$ cat src/rtl/mcs4_pkg.sv
// Shared types for the MCS-4 bus fabric: instruction-cycle phases and the
// per-cycle trace record (PC, OPR, OPA, cm_rom at A3).
package mcs4_pkg;

    localparam int NUM_PHASES = 8;

    typedef enum logic [2:0] {
        PH_A1 = 3'd0,
        PH_A2 = 3'd1,
        PH_A3 = 3'd2,
        PH_M1 = 3'd3,
        PH_M2 = 3'd4,
        PH_X1 = 3'd5,
        PH_X2 = 3'd6,
        PH_X3 = 3'd7
    } phase_t;

    typedef struct packed {
        logic [11:0] pc;
        logic [3:0]  opr;
        logic [3:0]  opa;
        logic        cm_rom;
    } trace_t;

endpackage

$ cat src/rtl/mcs4_phase_tracker.sv
// Follows the i4004 sync line to produce the current phase, a lock flag,
// a one-hot phase strobe and a pulse when sync arrives out of place.
// Ports: clk, rst, sync -> phase, locked, sync_err, phase_oh.
module mcs4_phase_tracker
    import mcs4_pkg::*;
(
    input  logic                  clk,
    input  logic                  rst,
    input  logic                  sync,
    output phase_t                phase,
    output logic                  locked,
    output logic                  sync_err,
    output logic [NUM_PHASES-1:0] phase_oh
);

    phase_t phase_next;

    // X3 holds while the CPU is stalled or in reset; sync always wins.
    always_comb begin
        phase_next = phase;
        if (sync) begin
            phase_next = PH_A1;
        end else if (phase != PH_X3) begin
            phase_next = phase_t'(phase + 3'd1);
        end
    end

    always_ff @(posedge clk or posedge rst) begin
        if (rst) begin
            phase    <= PH_X3;
            locked   <= 1'b0;
            sync_err <= 1'b0;
        end else begin
            phase    <= phase_next;
            sync_err <= sync && locked && (phase != PH_X3);
            if (sync) begin
                locked <= 1'b1;
            end
        end
    end

    assign phase_oh = NUM_PHASES'(1) << phase;

endmodule

$ cat src/rtl/mcs4_bus_fabric.sv
// MCS-4 data-bus OR-merge plus bus monitor: phase tracking, one trace
// record per instruction cycle, contention detection and counters.
// Ports: sync/cm_* and agent nibbles in; d_bus, phase, trace_*,
// contention pulses and counters out; dbg_clear zeroes the counters.
module mcs4_bus_fabric
    import mcs4_pkg::*;
#(
    parameter int ROM_CHIPS  = 2,
    parameter int RAM_BANKS  = 4,
    parameter int BANK_CHIPS = 4,
    parameter int CNT_W      = 32
) (
    input  logic                                 clk,
    input  logic                                 rst,
    input  logic                                 sync,
    input  logic                                 cm_rom,
    input  logic [RAM_BANKS-1:0]                 cm_ram,
    input  logic [3:0]                           d_cpu,
    input  logic [ROM_CHIPS-1:0][3:0]            d_rom,
    input  logic [RAM_BANKS*BANK_CHIPS-1:0][3:0] d_ram,
    output logic [3:0]                           d_bus,
    output phase_t                               phase,
    output logic                                 locked,
    output logic                                 sync_err,
    output logic                                 trace_valid,
    output logic [11:0]                          trace_pc,
    output logic [3:0]                           trace_opr,
    output logic [3:0]                           trace_opa,
    output logic                                 trace_cm_rom,
    output logic                                 contention,
    output logic [15:0]                          contention_cnt,
    output logic [CNT_W-1:0]                     cycle_cnt,
    input  logic                                 dbg_clear
);

    logic [NUM_PHASES-1:0] ph_oh;
    logic [5:0]            n_drv;
    logic                  multi;
    logic                  emit;
    logic [11:0]           sh_pc;
    logic [3:0]            sh_opr;
    logic                  sh_cm_rom;
    trace_t                trace_q;

    // cm_ram only selects RAM chips; the monitor has no use for it.
    logic unused_cm_ram;
    assign unused_cm_ram = ^cm_ram;

    mcs4_phase_tracker u_phase (
        .clk      (clk),
        .rst      (rst),
        .sync     (sync),
        .phase    (phase),
        .locked   (locked),
        .sync_err (sync_err),
        .phase_oh (ph_oh)
    );

    always_comb begin
        d_bus = d_cpu;
        n_drv = 6'(|d_cpu);
        for (int i = 0; i < ROM_CHIPS; i++) begin
            d_bus = d_bus | d_rom[i];
            n_drv = n_drv + 6'(|d_rom[i]);
        end
        for (int i = 0; i < RAM_BANKS * BANK_CHIPS; i++) begin
            d_bus = d_bus | d_ram[i];
            n_drv = n_drv + 6'(|d_ram[i]);
        end
    end

    assign multi = locked && (n_drv > 6'd1);

    // Record leaves as the cycle enters X1; OPA bypasses its shadow.
    // A resync during M2 suppresses the aborted cycle's record.
    assign emit = locked && ph_oh[PH_M2] && !sync;

    always_ff @(posedge clk or posedge rst) begin
        if (rst) begin
            sh_pc          <= '0;
            sh_opr         <= '0;
            sh_cm_rom      <= 1'b0;
            trace_q        <= '0;
            trace_valid    <= 1'b0;
            contention     <= 1'b0;
            contention_cnt <= '0;
            cycle_cnt      <= '0;
        end else begin
            if (locked) begin
                if (ph_oh[PH_A1]) sh_pc[3:0]  <= d_bus;
                if (ph_oh[PH_A2]) sh_pc[7:4]  <= d_bus;
                if (ph_oh[PH_A3]) sh_pc[11:8] <= d_bus;
                if (ph_oh[PH_A3]) sh_cm_rom   <= cm_rom;
                if (ph_oh[PH_M1]) sh_opr      <= d_bus;
            end
            trace_valid <= emit;
            if (emit) begin
                trace_q <= '{pc: sh_pc, opr: sh_opr,
                             opa: d_bus, cm_rom: sh_cm_rom};
            end
            contention <= multi;
            if (dbg_clear) begin
                contention_cnt <= '0;
                cycle_cnt      <= '0;
            end else begin
                if (emit) begin
                    cycle_cnt <= cycle_cnt + CNT_W'(1);
                end
                if (multi && (contention_cnt != 16'hFFFF)) begin
                    contention_cnt <= contention_cnt + 16'd1;
                end
            end
        end
    end

    assign trace_pc     = trace_q.pc;
    assign trace_opr    = trace_q.opr;
    assign trace_opa    = trace_q.opa;
    assign trace_cm_rom = trace_q.cm_rom;

endmodule

$ cat config.mk
export PLATFORM = ihp-sg13g2
export DESIGN_NAME = mcs4_bus_fabric
export DESIGN_NICKNAME = d
export VERILOG_FILES = /design/src/rtl/mcs4_pkg.sv /design/src/rtl/mcs4_phase_tracker.sv /design/src/rtl/mcs4_bus_fabric.sv
export SDC_FILE = /design/constraint.sdc
export NUM_CORES = 1
export LEC_CHECK = 0
export ABC_AREA = 0
export BUFFER_PORTS_ARGS = -buffer_cell sg13g2_buf_4
export CORE_MARGIN = 18
export CORE_UTILIZATION = 40
export CTS_CLUSTER_DIAMETER = 80
export DETAILED_ROUTE_END_ITERATION = 7
export GPL_TIMING_DRIVEN = 1
export HOLD_SLACK_MARGIN = 0.02
export PLACE_DENSITY = 0.65
export SLEW_MARGIN = 0
export SYNTH_ARGS = -nofsm -noshare
export SYNTH_HDL_FRONTEND = slang
export SYNTH_SLANG_ARGS = --single-unit
export TNS_END_PERCENT = 30
$ cat constraint.sdc
create_clock -name clk -period 2.8 [get_ports clk]
set_clock_uncertainty 0.05 [all_clocks]
set_input_delay 0.56 -clock clk [delete_from_list [all_inputs] [get_ports clk]]
set_output_delay 0.56 -clock clk [all_outputs]
set_load 0.01 [all_outputs]
## Word-level counts from Yosys, hierarchy flattened

Cells that the tools add are included.

| storage, ports and cells | value |
|---|---|
| register bits after elaboration | 93 |
| input port bits | 85 |

| cells by class | value |
|---|---|
| $add $sub $neg | 21 |
| magnitude comparators | 1 |
| eq/ne operators | 2 |
| shifts and indexed selects | 1 |
| muxes and demuxes | 6 |
| bitwise operators | 18 |
| reductions and logical operators | 33 |

Operators by type and width:

| cell | count |
|---|---|
| $add 6x1->6 | 13 |
| $reduce_or 4->1 | 19 |
| $or 4x4->4 | 18 |
| $mux 32 | 2 |
| $add 32x1->32 const B | 1 |
| $mux 16 | 2 |
| $add 16x1->16 const B | 1 |
| $ne 16x16->1 const B | 1 |
| $reduce_and 2->1 | 4 |
| $add 5x1->6 | 1 |
| $gt 6x1->1 const B | 1 |
| $logic_and 1x1->1 | 6 |
| $mux 3 | 2 |
| $reduce_bool 2->1 | 3 |
| $add 4x1->5 | 1 |
| $shl 1x3->5 const A | 1 |
| $add 3x1->4 | 1 |
| $add 2x1->3 | 1 |
| $add 3x1->3 const B | 1 |
| $ne 3x3->1 const B | 1 |
| $add 1x1->2 | 1 |
| $logic_not 1->1 | 1 |

## Logic depth before layout (Yosys ltp)

| logic depth | value |
|---|---|
| depth after elaboration | 24 |
| depth in mapped cells | 11 |
| gate-level depth less buffers | 8 |

## Modules after synthesis

A second synthesis with hierarchy kept.

| unflattened totals | value |
|---|---|
| cell total of the unflattened synthesis | 480 |
| area, all modules | 8638.3 um^2 |

Modules (own cells, without submodules):

| module | times used | cells an instance | area an instance (um^2) |
|---|---|---|---|
| mcs4_bus_fabric | 1 | 450 | 8195.6 |
| mcs4_phase_tracker | 1 | 30 | 442.7 |

## Worst setup path before layout

Ideal clock, no wire load.

| timing | value |
|---|---|
| path type | input-to-reg |
| start point | input port d_ram[6] (netlist bit) |
| end point | register contention_cnt[0] |
| setup time | 124 ps |
| arrival time | 1879 ps |
| path slack | 747 ps |
| cell stages on the path | 9 |
| cells stage by stage | nor4_1 nand4_1 and3_1 nor4_1 a21o_1 buf_2 buf_2 xnor2_1 nor2_1 |

| between the ends | value |
|---|---|
| cells in the longest elaborated chain, start to end | 20 |

RTL lines:

| element | RTL line | source |
|---|---|---|
| from (decl) | mcs4_bus_fabric.sv:20 | `input logic [RAM_BANKS*BANK_CHIPS-1:0][3:0] d_ram,` |
| $reduce_or 4->1 | mcs4_bus_fabric.sv:68 | `n_drv = n_drv + 6'(\|d_ram[i]);` |
| $add 4x1->5 | mcs4_bus_fabric.sv:68 |  |
| $add 5x1->6 | mcs4_bus_fabric.sv:68 |  |
| $add 6x1->6 (13 in a row) | mcs4_bus_fabric.sv:68 |  |
| $gt 6x1->1 | mcs4_bus_fabric.sv:72 | `assign multi = locked && (n_drv > 6'd1);` |
| $logic_and 1x1->1 | mcs4_bus_fabric.sv:72 |  |
| $logic_and 1x1->1 | mcs4_bus_fabric.sv:109 | `if (multi && (contention_cnt != 16'hFFFF)) begin` |
| $reduce_bool 2->1 (no line) | -- |  |
| to (signal assigned) | mcs4_bus_fabric.sv:110 | `contention_cnt <= contention_cnt + 16'd1;` |
| to (decl) | mcs4_bus_fabric.sv:31 | `output logic [15:0] contention_cnt,` |

No other way between the ends.
A chain may end at the register's enable or synchronous reset.

## Worst setup path after layout

| timing | value |
|---|---|
| start point | input port d_ram[6] (netlist bit) |
| end point | register contention_cnt[2] |

The elaborated chain is that of the path after synthesis.

==> flow_summary.toml <==
[logic_synthesis]
ys_types = 31
syn_nets = 536
netlist_area_um2 = 8466
syn_area_per_cell_um2 = 18.77
seq_area_frac_synth_pct = 53.82
ys_ff_latch = 93
synth_top_area_share_pct = 53.82
synth_top_area_cell = "dfrbpq_1"
synthCells = 451
yosysWarnings = 1
synthTopCellsByArea = "dfrbpq_1, mux2_1, nor4_1"

[run_status]
status = "finished, violations left"
failed_checks = "fanout limit"

[cts]
cts.sinks = 93
cts_buffers = 17
cts_max_level = 4
holdBufCountCts = 0
clkLatencyLatePin_ns = 0.30
cts_setup_buffers = 0
clockRootBuffer = "buf_8"
tritoncts = "built"
clk_pin_slew_ns = 0.03
postCtsResizedCells = 0
clk_path_buf_depth = 2

[cells_and_area]
final_util_pct = 55.45
final_cells = 638
syn2layout_area_growth_pct = 36.37
final_cell_mix = "buf_4, dfrbpq_1, nor2_1, mux2_1, nor4_1"
num_antenna_cells = 0
layout-drive-gt1-share_pct = 28.53
nets = 722
mostFrequentLayoutCell = "buf_4"

[setup_path]
worstSetupEndpointType = "register"
critPathMaxFanout = 8
startpoint_type = "input pin"
worstSetupPathType = "input pin to register"
worst-path-buf-inv = 2
crit_path_frequent_cell = "nor4_1"
crit_path_top_delay_cell = "nor4_1"
path_delay_family = "simple AND/OR/NAND/NOR gates"
worst-r2r-cell-count = 8
r2r_slack_ns = 0.94
critical_path_arrival_ns = 2.39
rr_endpoint = "cycle_cnt[29]"
cp_cell_sequence = "buf_4, nor4_1, nand4_1, and3_1, nor4_1, a21o_1, buf_1, or3_1, a21oi_1"
required_ns = 2.92
max_stage_delay_ns = 0.37
reg2reg_from = "u_phase.phase[1]"

[worst_hold_path]
hold_class = "register to register"
worstHoldEndpoint = "sh_pc[3]"
hold_start = "sh_pc[3]"
min_path_cells = 1

[power]
power_density_nw_per_um2 = 310.0
p_comb_share_pct = 10.3
clock_power_share_pct = 34.7
netSwitchingFraction_pct = 16.01
seqPwrFrac_pct = 55.0
p_leak_nw = 670.5
p_int_mw = 3.005
power_switching_uw = 572.9
peakVddDrop_mv = 3.114

[timing]
hold_slack_ns = 0.2653
finalSetupViolations = 0
drv_fanout = 1
setup_tns_ns = 0
fin_crit_ns = 2.266
max_freq_mhz = 441.3
rsz0062_at_grt = "false"
worst_pin_slew_ns = 0.4665
slew_headroom_pct = 81.39
slew_viol_final = 0
fin_crit_sh_pct = 80.93
hold_viol_final = 0

[floorplan]
fp.dieH_um = 181.5
pin_count = 165
core_area_um2 = 20820
fp-row-count = 38
taps = 0
die_area_um2 = 32940
die_w_um = 181.5
initial_core_util_pct = 40.66

[routing]
ant_nets = 0
routed_wirelength_um = 19310
first_pass_iters = 4
wl_per_cell_um = 30.27
viasPerCell = 6.100
vias = 3892
drc = 0
drtIter0Drc = 160

[place]
post-place-cells = 618
port_buffers = 160
place_congestion = 0.6618
dp_hpwl_um = 15920

[global_route]
grt_pass1_wl_um = 29660
grt_usage_pct = 7.972
grt_max_degree = 17
grt_overflow = 0
grt_pass1_vias = 4128
antenna_found_initial = 0

[flow_run]
drv_cap = 0
## cell families after synthesis
group | count (synthesis) | share of synthesized area (%)
and+or+nand+nor | 203 | 22.76
DFF | 93 | 53.82
xor gates and xnor gates | 43 | 7.373
muxes | 41 | 8.787
buffers and inverters | 40 | 3.793
AOI/OAI and AO/OA | 31 | 3.471
## worst max path at each step
stage                    from           endpoint  slack, ns  cells after the start
floorplan                 rst         contention       0.38                      1
global placement    d_ram[58]  contention_cnt[1]       0.30                      9
detailed placement   d_ram[6]  contention_cnt[2]       0.22                      9
CTS                  d_ram[6]  contention_cnt[2]       0.51                      9
global route         d_ram[6]  contention_cnt[9]       0.27                      9
finish               d_ram[6]  contention_cnt[2]       0.53                      9
## cell usage after synthesis
library cell,n
dfrbpq_1,93
nor2_1,51
mux2_1,41
nor4_1,35
nand2_1,26
xnor2_1,23
xor2_1,20
nor3_1,18
inv_1,17
nand4_1,17
buf_1,16
nand3_1,16
o21ai_1,15
a21oi_1,12
or4_1,9
or3_1,8
or2_1,6
and2_1,5
and4_1,4
a21o_1,3
buf_2,3
buf_8,3
nor2b_1,2
a22oi_1,1
and3_1,1
buf_4,1
nand2b_1,1
nand2b_2,1
nor2_2,1
nor3_2,1
nor4_2,1
## sequential cells by signal, indices dropped and copies added, names as in the netlist
register / flops
trace_cm_rom: 1
trace_opa: 4
trace_pc: 12
contention_cnt: 16
sh_pc: 12
sh_cm_rom: 1
contention: 1
u_phase.sync_err: 1
trace_valid: 1
u_phase.locked: 1
trace_opr: 4
sh_opr: 4
cycle_cnt: 32
u_phase.phase: 3
## per-stage QoR
stage                     cell area [um^2]  setup slack (ns)  power [mW]
after global placement               10780            0.3048       2.350
after global routing                 11550            0.2729       3.690
after floorplan                       8466            0.3773       2.113
after CTS                            11550            0.5145       3.610
after detailed placement             10780            0.2170       2.358
final                                11550            0.5339       3.579
## layout make-up
cell class / count / area, um^2
clock buffer: 17 / 749.3
timing repair buffer: 190 / 2542
sequential: 93 / 4556
clock inverter: 3 / 16.33
multi-input combinational: 318 / 3589
fill: 1104 / 9277
inverter: 17 / 92.53
## worst register-to-register path: stages, from the launching register on
cell,delay [ns]
dfrbpq_1,0.26
nand3_1,0.13
or4_1,0.27
nor4_2,0.18
nand4_1,0.22
nor3_2,0.27
nand4_1,0.18
xor2_1,0.13
nor2_2,0.05
## power groups by stage
stage	clock (mW)	combinational (mW)	sequential, mW
floorplan	0	0.122	1.99
global placement	0	0.370	1.98
detailed placement	0	0.376	1.98
CTS	1.27	0.376	1.97
global route	1.32	0.395	1.98
finish	1.24	0.369	1.97
## metal layers
layer   share of wire, %  global-route usage (%)  routed length [um]  up-vias
Metal1                 -                       -                   -     2055
Metal2                54                   20.56               10370     1764
Metal3                44                   12.18                8521       73
Metal4               2.2                  0.1636                 417        0
Metal5                 0                       0                   0        -
Note: power is estimated with default switching activity, not from simulation.
